$ cat src/rtl/rng_pkg.sv
// Shared types and defaults for the octal random generator sequencer.
package rng_pkg;

   localparam int NUM_DIGITS_D  = 5;
   localparam int DIGIT_W_D     = 3;
   localparam int SETTLE_CYC_D  = 2;
   localparam int TIMEOUT_CYC_D = 32;

   typedef enum logic [2:0] {
      ST_IDLE    = 3'd0,
      ST_KICK    = 3'd1,
      ST_WAIT    = 3'd2,
      ST_SETTLE  = 3'd3,
      ST_CAPTURE = 3'd4,
      ST_DONE    = 3'd5,
      ST_ERROR   = 3'd6
   } state_t;

   // Width of a counter that must hold 0..max_val; never narrower than 1 bit.
   function automatic int cnt_width(input int max_val);
      int w;
      w = $clog2(max_val + 1);
      return (w < 1) ? 1 : w;
   endfunction

endpackage

$ cat src/rtl/rng_digit_bank.sv
// Captured digit register bank with load enable, flat output and indexed read port.
module rng_digit_bank
   import rng_pkg::*;
#(
   parameter int NUM_DIGITS = NUM_DIGITS_D,
   parameter int DIGIT_W    = DIGIT_W_D,
   parameter int IDX_W      = 3
) (
   input  logic                          clk,
   input  logic                          rst,
   input  logic                          load,
   input  logic [NUM_DIGITS*DIGIT_W-1:0] din,
   output logic [NUM_DIGITS*DIGIT_W-1:0] digits,
   input  logic [IDX_W-1:0]              rd_idx,
   output logic [DIGIT_W-1:0]            rd_data
);

   always_ff @(posedge clk or posedge rst) begin
      if (rst)
         digits <= '0;
      else if (load)
         digits <= din;
   end

   // Out-of-range indices read as zero.
   always_comb begin
      rd_data = '0;
      for (int i = 0; i < NUM_DIGITS; i++) begin
         if (rd_idx == IDX_W'(i))
            rd_data = digits[i*DIGIT_W +: DIGIT_W];
      end
   end

endmodule

$ cat src/rtl/random_gen_ctrl.sv
// Sequencer: kicks the octal random generator, waits for done with timeout,
// settles, then snapshots the digits into the local bank.
//
// state   | meaning
// IDLE    | no result yet, waiting for req rising edge
// KICK    | one cycle, gen_s0 asserted
// WAIT    | waiting for done at address NUM_DIGITS, timeout counter running
// SETTLE  | letting the LFSR outputs stabilise
// CAPTURE | loading gen_data into the bank
// DONE    | digits valid, waiting for next request
// ERROR   | generator timed out, waiting for next request
module random_gen_ctrl
   import rng_pkg::*;
#(
   parameter int NUM_DIGITS  = NUM_DIGITS_D,
   parameter int DIGIT_W     = DIGIT_W_D,
   parameter int SETTLE_CYC  = SETTLE_CYC_D,
   parameter int TIMEOUT_CYC = TIMEOUT_CYC_D
) (
   input  logic                          clk,
   input  logic                          rst,
   input  logic                          req,
   output logic                          gen_s0,
   input  logic                          gen_done,
   input  logic [7:0]                    gen_addr,
   input  logic [NUM_DIGITS*DIGIT_W-1:0] gen_data,
   output logic                          busy,
   output logic                          valid,
   output logic                          ack,
   output logic                          error,
   output logic [NUM_DIGITS*DIGIT_W-1:0] digits,
   input  logic [2:0]                    rd_idx,
   output logic [DIGIT_W-1:0]            rd_data
);

   localparam int CNT_W = cnt_width(TIMEOUT_CYC);
   localparam int SET_W = cnt_width(SETTLE_CYC);

   state_t           state;
   logic             req_q;
   logic             req_rise;
   logic             done_ok;
   logic [CNT_W-1:0] cnt;
   logic [SET_W-1:0] scnt;

   assign req_rise = req & ~req_q;
   // The first WAIT cycle (cnt == 0) never accepts a done left over from the last run.
   assign done_ok  = gen_done && (gen_addr == 8'(NUM_DIGITS)) && (cnt != '0);

   always_ff @(posedge clk or posedge rst) begin
      if (rst) begin
         state  <= ST_IDLE;
         req_q  <= 1'b0;
         gen_s0 <= 1'b0;
         busy   <= 1'b0;
         valid  <= 1'b0;
         ack    <= 1'b0;
         error  <= 1'b0;
         cnt    <= '0;
         scnt   <= '0;
      end else begin
         req_q <= req;
         ack   <= 1'b0;
         case (state)
            ST_IDLE, ST_DONE, ST_ERROR: begin
               if (req_rise) begin
                  state  <= ST_KICK;
                  gen_s0 <= 1'b1;
                  busy   <= 1'b1;
                  valid  <= 1'b0;
                  error  <= 1'b0;
               end
            end
            ST_KICK: begin
               state  <= ST_WAIT;
               gen_s0 <= 1'b0;
               cnt    <= '0;
            end
            ST_WAIT: begin
               cnt <= cnt + 1'b1;
               if (done_ok) begin
                  if (SETTLE_CYC == 0) begin
                     state <= ST_CAPTURE;
                  end else begin
                     state <= ST_SETTLE;
                     scnt  <= SET_W'(SETTLE_CYC - 1);
                  end
               end else if (cnt == CNT_W'(TIMEOUT_CYC - 1)) begin
                  state <= ST_ERROR;
                  error <= 1'b1;
                  busy  <= 1'b0;
               end
            end
            ST_SETTLE: begin
               if (scnt == '0)
                  state <= ST_CAPTURE;
               else
                  scnt <= scnt - 1'b1;
            end
            ST_CAPTURE: begin
               state <= ST_DONE;
               valid <= 1'b1;
               ack   <= 1'b1;
               busy  <= 1'b0;
            end
            default: begin
               state  <= ST_IDLE;
               gen_s0 <= 1'b0;
               busy   <= 1'b0;
            end
         endcase
      end
   end

   rng_digit_bank #(
      .NUM_DIGITS (NUM_DIGITS),
      .DIGIT_W    (DIGIT_W),
      .IDX_W      (3)
   ) u_bank (
      .clk     (clk),
      .rst     (rst),
      .load    (state == ST_CAPTURE),
      .din     (gen_data),
      .digits  (digits),
      .rd_idx  (rd_idx),
      .rd_data (rd_data)
   );

endmodule

$ cat config.mk
export PLATFORM = asap7
export DESIGN_NAME = random_gen_ctrl
export DESIGN_NICKNAME = d
export VERILOG_FILES = /design/src/rtl/rng_pkg.sv /design/src/rtl/rng_digit_bank.sv /design/src/rtl/random_gen_ctrl.sv
export SDC_FILE = /design/constraint.sdc
export NUM_CORES = 1
export LEC_CHECK = 0
export ABC_AREA = 1
export ABC_CLOCK_PERIOD_IN_PS = 540
export BUFFER_PORTS_ARGS = -buffer_cell BUFx2_ASAP7_75t_R
export CAP_MARGIN = 20
export CELL_PAD_IN_SITES_DETAIL_PLACEMENT = 0
export CELL_PAD_IN_SITES_GLOBAL_PLACEMENT = 1
export CORE_ASPECT_RATIO = 0.9
export CORE_UTILIZATION = 45
export CORNER = TC
export CTS_BUF_LIST = BUFx8_ASAP7_75t_R
export DETAILED_ROUTE_END_ITERATION = 7
export PLACE_DENSITY_LB_ADDON = 0.1
export RECOVER_POWER = 25
export SYNTH_ARGS = -nofsm -noshare
export SYNTH_HDL_FRONTEND = slang
export SYNTH_SLANG_ARGS = --single-unit
$ cat constraint.sdc
# times in ps, capacitances in fF
create_clock -name clk -period 540 [get_ports clk]
set_input_delay 81 -clock clk [delete_from_list [all_inputs] [get_ports clk]]
set_output_delay 81 -clock clk [all_outputs]
set_load 2 [all_outputs]
$ cat asap7_excerpts/config.mk
# Some lines of asap7/config.mk
# The design's config.mk overrides what is set with ?=.
export DONT_USE_CELLS          = *x1p*_ASAP7* *xp*_ASAP7*
export DONT_USE_CELLS          += SDF* ICG*
export MIN_ROUTING_LAYER       ?= M2
export MIN_CLK_ROUTING_LAYER   ?= M4
export MAX_ROUTING_LAYER       ?= M7
$ cat asap7_excerpts/tech.lef
# Some lines of asap7/lef/asap7_tech_1x_201209.lef
LAYER M2
  TYPE ROUTING ;
  DIRECTION HORIZONTAL ;
  WIDTH 0.018 ;
  PITCH 0.045 0.036 ;
END M2
LAYER M3
  TYPE ROUTING ;
  DIRECTION VERTICAL ;
  PITCH 0.036 ;
  WIDTH 0.018 ;
END M3
LAYER M4
  TYPE ROUTING ;
  DIRECTION HORIZONTAL ;
  PITCH 0.048 ;
  WIDTH 0.024 ;
END M4
LAYER M5
  TYPE ROUTING ;
  DIRECTION VERTICAL ;
  PITCH 0.048 ;
  WIDTH 0.024 ;
END M5
LAYER M6
  TYPE ROUTING ;
  DIRECTION HORIZONTAL ;
  PITCH 0.064 ;
  WIDTH 0.032 ;
END M6
LAYER M7
  TYPE ROUTING ;
  DIRECTION VERTICAL ;
  PITCH 0.064 ;
  WIDTH 0.032 ;
  TYPE ROUTING ;
  DIRECTION VERTICAL ;
END M7
# Some lines of asap7/lef/asap7sc7p5t_28_R_1x_220121a.lef
SITE asap7sc7p5t
  CLASS CORE ;
  SIZE 0.054 BY 0.270 ;
END asap7sc7p5t
$ cat asap7_excerpts/setRC.tcl
# Some lines of asap7/setRC.tcl
# Resistance in kohm and capacitance in fF, per um of wire. Final timing uses extracted values instead.
set_layer_rc -layer M2 -resistance 4.62311E-02 -capacitance 1.84542E-01
set_layer_rc -layer M3 -resistance 3.63251E-02 -capacitance 1.53955E-01
set_layer_rc -layer M4 -resistance 2.03083E-02 -capacitance 1.89434E-01
set_layer_rc -layer M5 -resistance 1.93005E-02 -capacitance 1.71593E-01
set_layer_rc -layer M6 -resistance 1.18619E-02 -capacitance 1.76146E-01
set_layer_rc -layer M7 -resistance 1.25311E-02 -capacitance 1.47030E-01
set_wire_rc -signal -resistance 3.23151E-02 -capacitance 1.73323E-01
set_wire_rc -clock -resistance 5.13971E-02 -capacitance 1.44549E-01
$ cat asap7_excerpts/cells.lib
/* An excerpt, not the whole library; the values are those that the flow read. It holds, for a
   selection of cell families, the type with the most total area after synthesis (run 1). It also
   covers part of the worst setup path after layout (run 1). Some of that path's arcs have their
   delay table, in full. The other tables are samples, cut to their first index points. All files
   have the units and conditions of the first. Other cells, attributes and tables are omitted. */
/* asap7/lib/NLDM/asap7sc7p5t_AO_RVT_TT_nldm_211120.lib.gz */
library (asap7sc7p5t_AO_RVT_TT_nldm_211120) {
  delay_model : table_lookup;
  capacitive_load_unit (1,ff);
  leakage_power_unit : "1pW";
  time_unit : "1ps";
  voltage_unit : "1V";
  input_threshold_pct_fall : 50;
  input_threshold_pct_rise : 50;
  nom_temperature : 25;
  nom_voltage : 0.7;
  output_threshold_pct_fall : 50;
  output_threshold_pct_rise : 50;
  slew_lower_threshold_pct_fall : 10;
  slew_lower_threshold_pct_rise : 10;
  slew_upper_threshold_pct_fall : 90;
  slew_upper_threshold_pct_rise : 90;
  operating_conditions (PVT_0P7V_25C) {
    process : 1;
    temperature : 25;
    voltage : 0.7;
  }
  power_lut_template (power_template_7x7_x1) {
    variable_1 : input_transition_time;
    variable_2 : total_output_net_capacitance;
  }
  cell (AO21x1_ASAP7_75t_R) {
    area : 0.08748;
    leakage_power () {
      value : 121.333;
    }
    pin (Y) {
      direction : output;
      function : "(A1 * A2) + (B)";
      internal_power () {
        related_pin : "B";
        when : "(!A1 * !A2)";
        rise_power (power_template_7x7_x1) {
          index_1 ("5, 10");
          index_2 ("0.72, 1.44, 2.88");
          values ( \
            "0.101072, 0.105126, 0.108445", \
            "0.096912, 0.100737, 0.104178" \
          );
        }
      }
    }
    pin (A1) {
      direction : input;
      capacitance : 0.556025;
    }
    pin (A2) {
      direction : input;
      capacitance : 0.57002;
    }
    pin (B) {
      direction : input;
      capacitance : 0.570737;
    }
  }
}
/* asap7/lib/NLDM/asap7sc7p5t_INVBUF_RVT_TT_nldm_220122.lib.gz */
library (asap7sc7p5t_INVBUF_RVT_TT_nldm_211120) {
  lu_table_template (delay_template_7x7_x1) {
    variable_1 : input_net_transition;
    variable_2 : total_output_net_capacitance;
  }
  cell (BUFx2_ASAP7_75t_R) {
    area : 0.0729;
    pin (Y) {
      direction : output;
      function : "A";
      timing () {
        related_pin : "A";
        timing_sense : positive_unate;
        timing_type : combinational;
        cell_rise (delay_template_7x7_x1) {
          index_1 ("5, 10, 20, 40, 80, 160, 320");
          index_2 ("1.44, 2.88, 5.76, 11.52, 23.04, 46.08, 92.16");
          values ( \
            "17.1391, 20.4947, 26.5415, 38.1179, 60.9729, 106.576, 197.685", \
            "18.9382, 22.2233, 28.3809, 39.8884, 62.7182, 108.327, 199.436", \
            "22.2077, 25.515, 31.5351, 43.0399, 65.9169, 111.526, 202.637", \
            "27.6291, 31.04, 37.1229, 48.6769, 71.4952, 117.088, 208.215", \
            "34.9755, 38.488, 44.615, 56.2311, 79.1033, 124.755, 215.846", \
            "44.65, 48.4698, 54.6971, 66.3408, 89.2373, 135.164, 226.117", \
            "56.8816, 61.3067, 67.9985, 79.7046, 102.412, 148.057, 239.265" \
          );
        }
      }
    }
    pin (A) {
      direction : input;
      capacitance : 0.534279;
    }
  }
  cell (INVx1_ASAP7_75t_R) {
    area : 0.04374;
    leakage_power () {
      value : 51.1588;
    }
    pin (Y) {
      direction : output;
      function : "!A";
    }
    pin (A) {
      direction : input;
      capacitance : 0.619928;
    }
  }
}
/* asap7/lib/NLDM/asap7sc7p5t_SEQ_RVT_TT_nldm_220123.lib */
library (asap7sc7p5t_SEQ_RVT_TT_nldm_220123) {
  power_lut_template (passive_power_template_7x1) {
    variable_1 : input_transition_time;
  }
  cell (DFFASRHQNx1_ASAP7_75t_R) {
    area : 0.37908;
    leakage_power () {
      value : 288.555;
    }
    pin (QN) {
      direction : output;
      function : "IQN";
    }
    pin (CLK) {
      direction : input;
      capacitance : 0.462899;
      internal_power () {
        when : "(!D * !RESETN * !SETN * !QN)";
        rise_power (passive_power_template_7x1) {
          index_1 ("5, 10, 20");
          values ( \
            "0.267014, 0.264108, 0.259228" \
          );
        }
      }
    }
    pin (D) {
      direction : input;
      capacitance : 0.561679;
    }
    pin (RESETN) {
      direction : input;
      capacitance : 0.73979;
    }
    pin (SETN) {
      direction : input;
      capacitance : 1.07945;
    }
    ff (IQN,IQNN) {
      clear : "!SETN";
      clocked_on : "CLK";
      next_state : "!D";
      preset : "!RESETN";
    }
  }
}
/* asap7/lib/NLDM/asap7sc7p5t_SIMPLE_RVT_TT_nldm_211120.lib.gz */
library (asap7sc7p5t_SIMPLE_RVT_TT_nldm_211120) {
  lu_table_template (delay_template_7x7_x1) {
    variable_1 : input_net_transition;
    variable_2 : total_output_net_capacitance;
  }
  cell (AND3x1_ASAP7_75t_R) {
    area : 0.08748;
    leakage_power () {
      value : 100.76;
    }
    pin (Y) {
      direction : output;
      function : "(A * B * C)";
      timing () {
        related_pin : "B";
        timing_sense : positive_unate;
        timing_type : combinational;
        cell_fall (delay_template_7x7_x1) {
          index_1 ("5, 10, 20, 40, 80, 160, 320");
          index_2 ("0.72, 1.44, 2.88, 5.76, 11.52, 23.04, 46.08");
          values ( \
            "14.5214, 17.1845, 22.0656, 31.499, 50.2182, 87.5521, 162.173", \
            "16.3601, 19.0343, 23.9222, 33.3599, 52.0742, 89.4104, 164.031", \
            "19.7583, 22.4385, 27.3335, 36.799, 55.5242, 92.8715, 167.486", \
            "24.8667, 27.6454, 32.6509, 42.161, 60.903, 98.2612, 172.872", \
            "31.8246, 34.7575, 39.8673, 49.4251, 68.2475, 105.633, 180.242", \
            "41.0039, 44.2734, 49.5903, 59.1919, 78.0458, 115.436, 190.123", \
            "53.179, 56.8929, 62.663, 72.5318, 91.3252, 128.557, 203.362" \
          );
        }
      }
    }
    pin (A) {
      direction : input;
      capacitance : 0.589755;
    }
    pin (B) {
      direction : input;
      capacitance : 0.553015;
    }
    pin (C) {
      direction : input;
      capacitance : 0.55229;
    }
  }
  cell (NAND2x1_ASAP7_75t_R) {
    area : 0.08748;
    leakage_power () {
      value : 91.2355;
    }
    pin (Y) {
      direction : output;
      function : "(!A) + (!B)";
    }
    pin (A) {
      direction : input;
      capacitance : 0.990183;
    }
    pin (B) {
      direction : input;
      capacitance : 0.990331;
    }
  }
  cell (OR4x1_ASAP7_75t_R) {
    area : 0.10206;
    pin (Y) {
      direction : output;
      function : "(A) + (B) + (C) + (D)";
      timing () {
        related_pin : "A";
        timing_sense : positive_unate;
        timing_type : combinational;
        cell_fall (delay_template_7x7_x1) {
          index_1 ("5, 10, 20, 40, 80, 160, 320");
          index_2 ("0.72, 1.44, 2.88, 5.76, 11.52, 23.04, 46.08");
          values ( \
            "31.7586, 35.8419, 42.4204, 53.4668, 73.1916, 110.874, 185.607", \
            "32.5444, 36.6141, 43.2247, 54.2586, 73.9771, 111.687, 186.401", \
            "34.8746, 38.9533, 45.5377, 56.5837, 76.3293, 114.017, 188.751", \
            "40.6072, 44.657, 51.1899, 62.2446, 81.9758, 119.677, 194.4", \
            "49.3428, 53.5045, 60.4767, 71.8602, 91.7959, 129.553, 204.302", \
            "62.3564, 66.7744, 73.6248, 84.9738, 105.066, 143.264, 217.928", \
            "81.5583, 86.2878, 93.4991, 105.023, 125.225, 163.369, 238.772" \
          );
        }
      }
    }
    pin (A) {
      direction : input;
      capacitance : 0.596175;
    }
    pin (B) {
      direction : input;
      capacitance : 0.551855;
    }
    pin (C) {
      direction : input;
      capacitance : 0.547777;
    }
    pin (D) {
      direction : input;
      capacitance : 0.567232;
    }
  }
}
=== Use of the excerpt's cells after synthesis (run 1) ===
{| class="wikitable"
|+ Instances and area
! cell type !! number !! area of all instances (sq um)
|-
| DFFASRHQNx1 || 32 || 12.131
|-
| AO21x1 || 26 || 2.274
|-
| INVx1 || 47 || 2.056
|-
| NAND2x1 || 23 || 2.012
|-
| AND3x1 || 20 || 1.750
|-
| OR4x1 || 3 || 0.306
|-
| BUFx2 || 3 || 0.219
|-
| other types (21) || 76 || 8.281
|-
| total || 230 || 29.029
|}

=== Slew, load and delay along the final worst setup path (run 1) ===
Loads are pin plus wire capacitance. Wire resistance can move a delay away from a plain table lookup.

* Path type: input to output
* Arrival at the input port: 81.0 ps

{| class="wikitable"
|+ Arcs
! cell type !! arc !! transitions !! wire delay to the input (ps) !! input transition (ps) !! fanout !! output load (fF) !! arc delay (ps) !! arrival at the output (ps)
|-
| BUFx2 || A->Y || rise->rise || 0.1 || 0.2 || 4 || 2.68 || 18.2 || 99.3
|-
| INVx1 || A->Y || rise->fall || 0.2 || 16.1 || 10 || 6.42 || 28.1 || 127.6
|-
| AND3x1 || B->Y || fall->fall || 0.6 || 48.3 || 3 || 2.12 || 31.4 || 159.6
|-
| AO21x1 || A2->Y || fall->fall || 0.2 || 18.7 || 1 || 0.81 || 23.3 || 183.1
|-
| OR4x1 || A->Y || fall->fall || 0.1 || 10.4 || 1 || 0.68 || 32.4 || 215.6
|-
| BUFx2 || A->Y || fall->fall || 0.1 || 13.5 || 1 || 2.18 || 22.9 || 238.5
|}

* Arrival: 238.7 ps
* Required time: 459.0 ps
* Slack: 220.3 ps

==> results.json, run 1 <==
{
  "status": "finished, final reports clean",
  "min-delay-path-class": "primary input to flip-flop",
  "start_kind": "primary input",
  "tightest_slew_ps": 139,
  "totalWireLength_um": 578,
  "netSwitchingFraction_pct": 44.3,
  "die_h_um": 9.62,
  "finalMaxSlewViolations": 0,
  "share_comb_of_total_power_pct": 55.3,
  "final_design_area_no_fill_sq_um": 36.2,
  "setup_violations": 0,
  "netlist_area_sq_um": 29.0,
  "cts.path.max_buffers": 2,
  "wl_m2_um": 241,
  "cellInternalPower_w": 0.000217,
  "place.gp.congestion": 0.590,
  "wl_per_cell_um": 1.57,
  "ys.flop_type": "DFFASRHQNx1_ASAP7_75t_R",
  "timing.max_cap.violations": 0,
  "die_width_um": 10.5,
  "tritoncts.num_buffers": 5,
  "num_vias": 2275,
  "routed-wl-m4_um": 41,
  "routed_via_density": 6.17,
  "crit_arrival_ps": 239,
  "power_density_nw_per_um2": 10800,
  "fillcell_total": 374,
  "setup_tns_ps": 0,
  "ys_ff_latch": 32,
  "grt_overall_usage_pct": 7.35,
  "core_sq_um": 61.4,
  "area.sequential_sq_um": 12.1,
  "synth_async_sr_flop_share_pct": 100,
  "clock_tree_from_tritoncts": "built",
  "crit-reg2reg-capture": "busy$_DFFE_PP0P_",
  "seq_area_frac_synth_pct": 41.8,
  "max_slew_margin_pct": 56.6,
  "detailedRoute.firstIterationViolations": 50,
  "setup.worst_path.end_class": "output port",
  "synth.most_common_cell": "INVx1_ASAP7_75t_R",
  "syn_area_per_cell_sq_um": 0.126,
  "power_frac_clock_pct": 14.8,
  "multi_input_area_sq_um": 13.9,
  "worstSetupPathType": "primary input to output port",
  "highest_layer": "M5",
  "htree_levels": 2,
  "insertion_delay_ps": 46,
  "largest_net_degree_at_the_start_of_global_routing": 33,
  "antenna_cells": 0,
  "cellLeakagePower_nw": 24.1,
  "synthesis.instances": 230,
  "m3_wirelength_um": 256,
  "drive_above_1_share_pct": 23.8,
  "worstHoldEndpoint": "req_q$_DFF_PP0_",
  "layout_worst_path_cycle_share_pct": 59.2,
  "post_cts_hold_buffer_count": 0,
  "cts_setup_buffers": 0,
  "yosysWarnings": 1,
  "ys_top_cells_by_count": "INVx1_ASAP7_75t_R, DFFASRHQNx1_ASAP7_75t_R, AO21x1_ASAP7_75t_R",
  "grt_pass1_vias": 2071,
  "initial_cell_density_of_the_core_pct": 47.3,
  "timing_hold_violations_final": 0,
  "post-route-drc-count": 0,
  "cts_root_buf": "BUFx8_ASAP7_75t_R",
  "area_growth_syn_to_layout_pct": 24.9,
  "worst_hold_startpoint": "req",
  "post_dp_hpwl_um": 456,
  "final_nets": 345,
  "grt_overflow_total": 0,
  "placedInstanceArea_sq_um": 35.2,
  "grt_first_pass_wirelength_um": 927,
  "floorplan.io_pins": 53,
  "worst_setup_hold_path_clk_slew_ps": 14,
  "whs_path_cells": 1,
  "core.rowCount": 27,
  "reg2reg_from": "state[0]$_DFFE_PP0P_",
  "io_buf_count": 52,
  "finalCriticalPeriod_ps": 320,
  "area_leader_netlist": "DFFASRHQNx1_ASAP7_75t_R",
  "p_sw_w": 0.000173,
  "ff2ff_path_depth": 8,
  "peakVddDrop_mv": 2.64,
  "floorplan.die_area_sq_um": 101,
  "antenna_left": 0,
  "critPathRequiredTime_ps": 459,
  "max_freq_mhz": 3130,
  "rsz0062_at_grt": "false",
  "finClkSkew_ps": 2.05,
  "cts_sinks": 32,
  "pwr-share-seq_pct": 29.9,
  "post_synth_num_cell_types": 28,
  "post_synth_main_area_contributors": "DFFASRHQNx1_ASAP7_75t_R, AO21x1_ASAP7_75t_R, INVx1_ASAP7_75t_R, NAND2x1_ASAP7_75t_R, AND3x1_ASAP7_75t_R",
  "post_cts_resized": 0,
  "critPathMaxFanout": 10,
  "drt-pass1-iter-count": 2,
  "timing.reg2reg.setup_slack_ps": 228,
  "synth_top_cell_area_share_pct": 41.8
}
layout make-up:
type	instances	area share, %
Clock inverter	2	0.402
Sequential cell	32	33.5
Inverter	50	6.19
Clock buffer	5	2.41
Tap cell	54	4.34
Timing Repair Buffer	54	10.9
Tie cell	32	3.86
Multi-Input combinational cell	140	38.4
state kept, by name, indices dropped and copies added, names as in the netlist:
register and cells:
cnt 6, ack 1, valid 1, scnt 2
state 3, error 1, busy 1, u_bank.digits 15
req_q 1, gen_s0 1
per-layer routing:
layer  global-route usage [%]  vias up
M7                          0        -
M6                          0        0
M5                       4.07        0
M4                       2.25       43
M3                       12.8      131
M2                       17.2     1215
M1                          -      886
layout by cell type, fill, tap and decap left out, types with 4 or more instances in the layout:
| master | n |
|---|---|
| NAND2x1_ASAP7_75t_R | 23 |
| BUFx8_ASAP7_75t_R | 5 |
| AND4x1_ASAP7_75t_R | 12 |
| DFFASRHQNx1_ASAP7_75t_R | 32 |
| AOI21x1_ASAP7_75t_R | 10 |
| NOR2x1_ASAP7_75t_R | 16 |
| AND2x2_ASAP7_75t_R | 4 |
| BUFx2_ASAP7_75t_R | 53 |
| OAI21x1_ASAP7_75t_R | 9 |
| TIEHIx1_ASAP7_75t_R | 32 |
| AND3x1_ASAP7_75t_R | 20 |
| INVx1_ASAP7_75t_R | 47 |
| AO21x1_ASAP7_75t_R | 26 |
stage by stage:
stage                     hold slack [ps]  total power (W)  std cells  worst slack (ps)  util (%)
after floorplan                      56.3         0.000295        261               270         -
after global placement               58.4         0.000334        362               225      57.4
after detailed placement             58.6         0.000334        362               222      57.4
after CTS                            36.3         0.000392        369               222      59.0
after global routing                 35.9         0.000406        369               214      59.0
final                                37.3         0.000390        369               220      59.0
worst max-delay path, cell delays in order:
cell	delay, ps
BUFx2_ASAP7_75t_R	18
INVx1_ASAP7_75t_R	28
AND3x1_ASAP7_75t_R	31
AO21x1_ASAP7_75t_R	23
OR4x1_ASAP7_75t_R	32
BUFx2_ASAP7_75t_R	23
how the worst max path moves through the flow:
stage / start / end / slack, ps
after global routing: state[0]$_DFFE_PP0P_ / busy$_DFFE_PP0P_ / 214
final: rd_idx[2] / rd_data[2] / 220
after floorplan: rd_idx[2] / rd_data[0] / 270
after global placement: rd_idx[2] / rd_data[1] / 225
after detailed placement: rd_idx[2] / rd_data[2] / 222
after CTS: rd_idx[2] / rd_data[2] / 222
power by group through the flow:
stage	clock network [W]	logic (W)	registers, W
2_1_floorplan	0	0.000181	0.000114
3_3_place_gp	0	0.000216	0.000118
3_5_place_dp	0	0.000217	0.000118
4_1_cts	0.0000586	0.000217	0.000116
5_1_grt	0.0000605	0.000227	0.000118
6_report	0.0000576	0.000216	0.000116
logic make-up (layout without fill, tap and decap cells):
group	after synthesis	after routing	share of synthesized area, %
flops	32	32	41.8
simple gates	86	86	28.3
buf+inv	57	111	10.1
other cells	1	32	0.151
compound gates	53	53	19.2
fa+ha+maj	1	1	0.452
No activity file was read; power rests on OpenSTA's default activity.
==> inputs of run 2 (changes only) <==
- ABC_CLOCK_PERIOD_IN_PS: 540 -> 320
- CORE_UTILIZATION: 45 -> 43
- clock period: 540 -> 320 ps (I/O delays scaled with it)
==> results.json, run 2 (same netlist as run 1, synthesis figures left out) <==
{
  "post_cts_resized": 0,
  "routed-wl-m4_um": 55,
  "netSwitchingFraction_pct": 43.5,
  "antenna_left": 0,
  "whs_path_cells": 1,
  "share_comb_of_total_power_pct": 55.4,
  "detailedRoute.firstIterationViolations": 49,
  "initial_cell_density_of_the_core_pct": 44.7,
  "peakVddDrop_mv": 4.42,
  "timing.reg2reg.setup_slack_ps": 49,
  "num_vias": 2296,
  "die_h_um": 9.79,
  "largest_reg_flops": 15,
  "floorplan.io_pins": 53,
  "final_nets": 349,
  "worstSetupPathDepth": 8,
  "p_sw_w": 0.000294,
  "crit_path_cell_trace": "AND2x4 -> NAND2x2 -> INVx3 -> NOR2x1 -> AO21x1 -> NOR2x1 -> INVx2 -> NAND2x1",
  "critical_path.slowest_cell": "DFFASRHQNx1_ASAP7_75t_R",
  "post_cts_hold_buffer_count": 0,
  "wl_per_cell_um": 1.59,
  "core_sq_um": 64.9,
  "layout_worst_path_cycle_share_pct": 84.8,
  "critPathRequiredTime_ps": 349,
  "cts_sinks": 32,
  "fillcell_total": 375,
  "grt_first_pass_wirelength_um": 945,
  "worstSetupPathType": "flip-flop to flip-flop",
  "timing_hold_violations_final": 0,
  "crit_arrival_ps": 300,
  "pwr-share-seq_pct": 28.8,
  "layout.cells.most_common": "BUFx2_ASAP7_75t_R",
  "max_slew_margin_pct": 56.2,
  "stdcell_count": 376,
  "place.gp.congestion": 0.529,
  "wl_m2_um": 249,
  "cts.path.max_buffers": 2,
  "status": "finished, final reports clean",
  "most-common-layout-cells": "BUFx2_ASAP7_75t_R, INVx1_ASAP7_75t_R, DFFASRHQNx1_ASAP7_75t_R, TIEHIx1_ASAP7_75t_R, AO21x1_ASAP7_75t_R",
  "drt-pass1-iter-count": 3,
  "cellLeakagePower_nw": 24.8,
  "numPlacedInstances": 368,
  "post-route-drc-count": 0,
  "htree_levels": 2,
  "fin_worst_hold_slack_ps": 4.05,
  "core.rowCount": 28,
  "start_kind": "flip-flop",
  "floorplan.die_area_sq_um": 104,
  "largest_net_degree_at_the_start_of_global_routing": 33,
  "critical-path-max-stage-delay_ps": 78,
  "tritoncts.num_buffers": 5,
  "setup_tns_ps": 0,
  "power_frac_clock_pct": 15.8,
  "insertion_delay_ps": 47,
  "finalCriticalPeriod_ps": 271,
  "finClkSkew_ps": 2.00,
  "m3_wirelength_um": 253,
  "largestRegisters": "u_bank.digits: 15 flops, cnt: 6 flops, state: 3 flops",
  "routed_via_density": 6.11,
  "max_flop_register": "u_bank.digits",
  "io_buf_count": 52,
  "tightest_slew_ps": 140,
  "cts_setup_buffers": 0,
  "totalWireLength_um": 598,
  "critPathMaxFanout": 19,
  "timing.max_cap.violations": 0,
  "ff2ff_path_depth": 8,
  "grt_pass1_vias": 2107,
  "area_growth_syn_to_layout_pct": 26.8,
  "min-delay-path-class": "primary input to flip-flop",
  "grt_overall_usage_pct": 7.17,
  "antenna_cells": 0,
  "setup.worst_path.end_class": "flip-flop",
  "rsz0062_at_grt": "false",
  "clock_tree_from_tritoncts": "built",
  "cts_root_buf": "BUFx8_ASAP7_75t_R",
  "drive_above_1_share_pct": 25.0,
  "cellInternalPower_w": 0.000383,
  "post_dp_hpwl_um": 476,
  "worst_setup_hold_path_clk_slew_ps": 14,
  "path_delay_family": "simple AND/OR/NAND/NOR gates",
  "finalMaxSlewViolations": 0,
  "die_width_um": 10.7,
  "cpMostUsedCell": "NOR2x1_ASAP7_75t_R",
  "setup_violations": 0,
  "path_buf_inv": 2,
  "max_freq_mhz": 3680,
  "power_density_nw_per_um2": 18400,
  "grt_overflow_total": 0
}
-- run 2: cell count changes in the layout (fill, tap and decap cells not counted), sizes merged --
cell / change
BUF: +5
-- run 2: area by class of cell --
class / count / area [sq um] / area share (%)
Sequential cell: 32 / 12.1 / 33.0
Multi-Input combinational cell: 140 / 13.9 / 37.8
Tap cell: 56 / 1.63 / 4.44
Tie cell: 32 / 1.40 / 3.80
Clock inverter: 2 / 0.117 / 0.317
Timing Repair Buffer: 58 / 4.30 / 11.7
Inverter: 50 / 2.25 / 6.10
Clock buffer: 6 / 1.05 / 2.85
-- run 2: final timing paths --
path                                      startpoint                            to
worst max-delay path            state[1]$_DFFE_PP0P_              busy$_DFFE_PP0P_
worst min-delay path                             req               req_q$_DFF_PP0_
worst max register to register  state[1]$_DFFE_PP0P_              busy$_DFFE_PP0P_
worst min register to register     error$_DFFE_PP0P_             error$_DFFE_PP0P_
max in group asynchronous                        rst  u_bank.digits[6]$_DFFE_PP0P_
min in group asynchronous                        rst           scnt[0]$_DFFE_PP0P_
-- run 2: power groups by stage --
stage	Sequential, W	Combinational (W)	Clock [W]
floorplan	0.000192	0.000305	0
global placement	0.000197	0.000377	0
detailed placement	0.000197	0.000378	0
CTS	0.000195	0.000379	0.000109
global route	0.000198	0.000397	0.000113
finish	0.000195	0.000375	0.000107
-- run 2: layer usage --
layer	GRT usage (%)	part of all wire, %	vias up
M3	12.0	42	132
M2	17.6	42	1226
M7	0	0	-
M4	2.32	9.2	43
M6	0	0	0
M1	-	-	895
M5	3.78	6.7	0
-- run 2: per-stage QoR --
step,area [sq um],power [W],utilization [%],setup slack [ps]
finish,36.8,0.000677,56.7,48.6
global route,36.8,0.000707,56.7,35.5
CTS,36.8,0.000682,56.7,48.4
detailed placement,35.6,0.000575,54.9,47.9
global placement,35.6,0.000573,54.9,49.8
floorplan,30.4,0.000497,-,69.8
-- run 2: worst register-to-register path, stage delays in order, from the launching register on --
cell and delay, ps:
DFFASRHQNx1_ASAP7_75t_R 78, AND2x4_ASAP7_75t_R 43, NAND2x2_ASAP7_75t_R 28, INVx3_ASAP7_75t_R 14, NOR2x1_ASAP7_75t_R 15, AO21x1_ASAP7_75t_R 31
NOR2x1_ASAP7_75t_R 20, INVx2_ASAP7_75t_R 12, NAND2x1_ASAP7_75t_R 13
==> inputs of run 3 (changes only) <==
- ABC_CLOCK_PERIOD_IN_PS: 320 -> 270
- clock period: 320 -> 270 ps (I/O delays scaled with it)
==> results.json, run 3 (same netlist as run 1, synthesis figures left out) <==
{
  "status": "finished, final reports clean",
  "layout.core_utilization_pct": 58.1,
  "worstHoldEndpoint": "req_q$_DFF_PP0_",
  "die_h_um": 9.79,
  "min-delay-path-class": "primary input to flip-flop",
  "finalCriticalPeriod_ps": 257,
  "post_cts_resized": 0,
  "core.rowCount": 28,
  "largestRegisters": "u_bank.digits: 15 flops, cnt: 6 flops, state: 3 flops",
  "layout.cells.most_common": "BUFx2_ASAP7_75t_R",
  "core_sq_um": 64.9,
  "highest_layer": "M5",
  "path_delay_family": "flip-flops",
  "wl_per_cell_um": 1.59,
  "drive_above_1_share_pct": 27.2,
  "power_w": 0.000825,
  "tightest_slew_ps": 141,
  "grt_pass1_vias": 2191,
  "detailedRoute.firstIterationViolations": 35,
  "insertion_delay_ps": 47,
  "finClkSkew_ps": 2.10,
  "reg2reg_from": "state[0]$_DFFE_PP0P_",
  "grt_overall_usage_pct": 7.58,
  "layout_worst_path_cycle_share_pct": 95.3,
  "cts_setup_buffers": 0,
  "max_flop_register": "u_bank.digits",
  "most-common-layout-cells": "BUFx2_ASAP7_75t_R, INVx1_ASAP7_75t_R, DFFASRHQNx1_ASAP7_75t_R, TIEHIx1_ASAP7_75t_R, AO21x1_ASAP7_75t_R",
  "rsz0062_at_grt": "false",
  "crit-reg2reg-capture": "state[2]$_DFFE_PP0P_",
  "m3_wirelength_um": 269,
  "final_design_area_no_fill_sq_um": 37.7,
  "wl_m2_um": 256,
  "num_vias": 2298,
  "post_cts_hold_buffer_count": 1,
  "finalMaxSlewViolations": 0,
  "routed_via_density": 5.94,
  "antenna_cells": 0,
  "totalWireLength_um": 614,
  "start_kind": "flip-flop",
  "setup_tns_ps": 0,
  "setup_violations": 0,
  "setup.worst_path.end_class": "output port",
  "grt_overflow_total": 0,
  "initial_cell_density_of_the_core_pct": 44.7,
  "cts_root_buf": "BUFx8_ASAP7_75t_R",
  "final_nets": 361,
  "timing_hold_violations_final": 0,
  "tritoncts.num_buffers": 5,
  "ff2ff_path_depth": 7,
  "die_width_um": 10.7,
  "grt_first_pass_wirelength_um": 1010,
  "floorplan.die_area_sq_um": 104,
  "cts.path.max_buffers": 2,
  "power_density_nw_per_um2": 21900,
  "timing.reg2reg.setup_slack_ps": 19,
  "worst_hold_startpoint": "req",
  "largest_reg_flops": 15,
  "path_buf_inv": 2,
  "crit_arrival_ps": 217,
  "largest_net_degree_at_the_start_of_global_routing": 33,
  "floorplan.io_pins": 53,
  "critical_path.slowest_cell": "DFFASRHQNx1_ASAP7_75t_R",
  "post-route-drc-count": 0,
  "clock_tree_from_tritoncts": "built",
  "io_buf_count": 52,
  "post_dp_hpwl_um": 501,
  "whs_path_cells": 2,
  "worstSetupPathDepth": 5,
  "critical-path-max-stage-delay_ps": 57,
  "max_freq_mhz": 3890,
  "routed-wl-m4_um": 48,
  "drt-pass1-iter-count": 3,
  "critPathMaxFanout": 3,
  "worstSetupPathType": "flip-flop to output port",
  "timing.max_cap.violations": 0,
  "place.gp.congestion": 0.527,
  "max_slew_margin_pct": 55.8,
  "placedInstanceArea_sq_um": 36.7,
  "critPathRequiredTime_ps": 230,
  "area_growth_syn_to_layout_pct": 29.9,
  "antenna_left": 0,
  "htree_levels": 2,
  "peakVddDrop_mv": 4.59,
  "cellLeakagePower_nw": 26.2,
  "worst_setup_hold_path_clk_slew_ps": 14,
  "cts_sinks": 32,
  "crit_path_cell_trace": "INVx1 -> AND4x1 -> AO21x1 -> OR4x1 -> BUFx2"
}
[run 3: changes by cell type in the layout (fill, tap and decap cells not counted)]
cell / change
BUFx2_ASAP7_75t_R: +1
BUFx3_ASAP7_75t_R: +10
INVx1_ASAP7_75t_R: +1
BUFx8_ASAP7_75t_R: -1
INVx2_ASAP7_75t_R: -1
BUFx6f_ASAP7_75t_R: +1
[run 3: report_power, final]
group	switching (W)	total, W	internal (W)
Sequential	0.0000258	0.000226	0.000200
Clock	0.0000476	0.000112	0.0000645
Combinational	0.000282	0.000487	0.000205
[run 3: area by class of cell]
type | count | area, sq um
tie cells | 32 | 1.40
inverters | 50 | 2.25
repair buffers | 70 | 5.39
clock buffers | 5 | 0.875
well taps | 56 | 1.63
clock inverters | 2 | 0.102
flip-flops and latches | 32 | 12.1
multi-input cells | 140 | 13.9
fillers | 411 | 27.2
[run 3: layer usage]
metal  track usage, %  vias to the layer above
M7                  0                        -
M6                  0                        0
M5               3.98                        0
M4               2.36                       40
M3               12.7                      125
M2               18.7                     1215
M1                  -                      918
[run 3: worst max path at each step]
stage,from,endpoint,slack (ps)
2_1_floorplan,state[1]$_DFFE_PP0P_,busy$_DFFE_PP0P_,20
3_3_place_gp,state[0]$_DFFE_PP0P_,state[0]$_DFFE_PP0P_,22
3_5_place_dp,state[0]$_DFFE_PP0P_,state[2]$_DFFE_PP0P_,17
4_1_cts,u_bank.digits[11]$_DFFE_PP0P_,rd_data[2],13
5_1_grt,u_bank.digits[11]$_DFFE_PP0P_,rd_data[2],4
6_report,u_bank.digits[11]$_DFFE_PP0P_,rd_data[2],13
[run 3: worst register-to-register path: cells and delay by family, from the launching register on]
kind            cells  stage delay (ps)
flops               1               80
compound gates      2               38
buf+inv             1               33
fa+ha+maj           1               35
simple gates        3               48
[run 3: metrics by stage]
stage | hold WS (ps) | instances | setup slack [ps]
2_1_floorplan | 30.1 | 261 | 19.8
4_1_cts | 13.4 | 387 | 12.8
3_5_place_dp | 47.1 | 379 | 17.1
6_report | 13.8 | 387 | 12.7
3_3_place_gp | 47.0 | 379 | 21.5
5_1_grt | 13.1 | 387 | 4.34
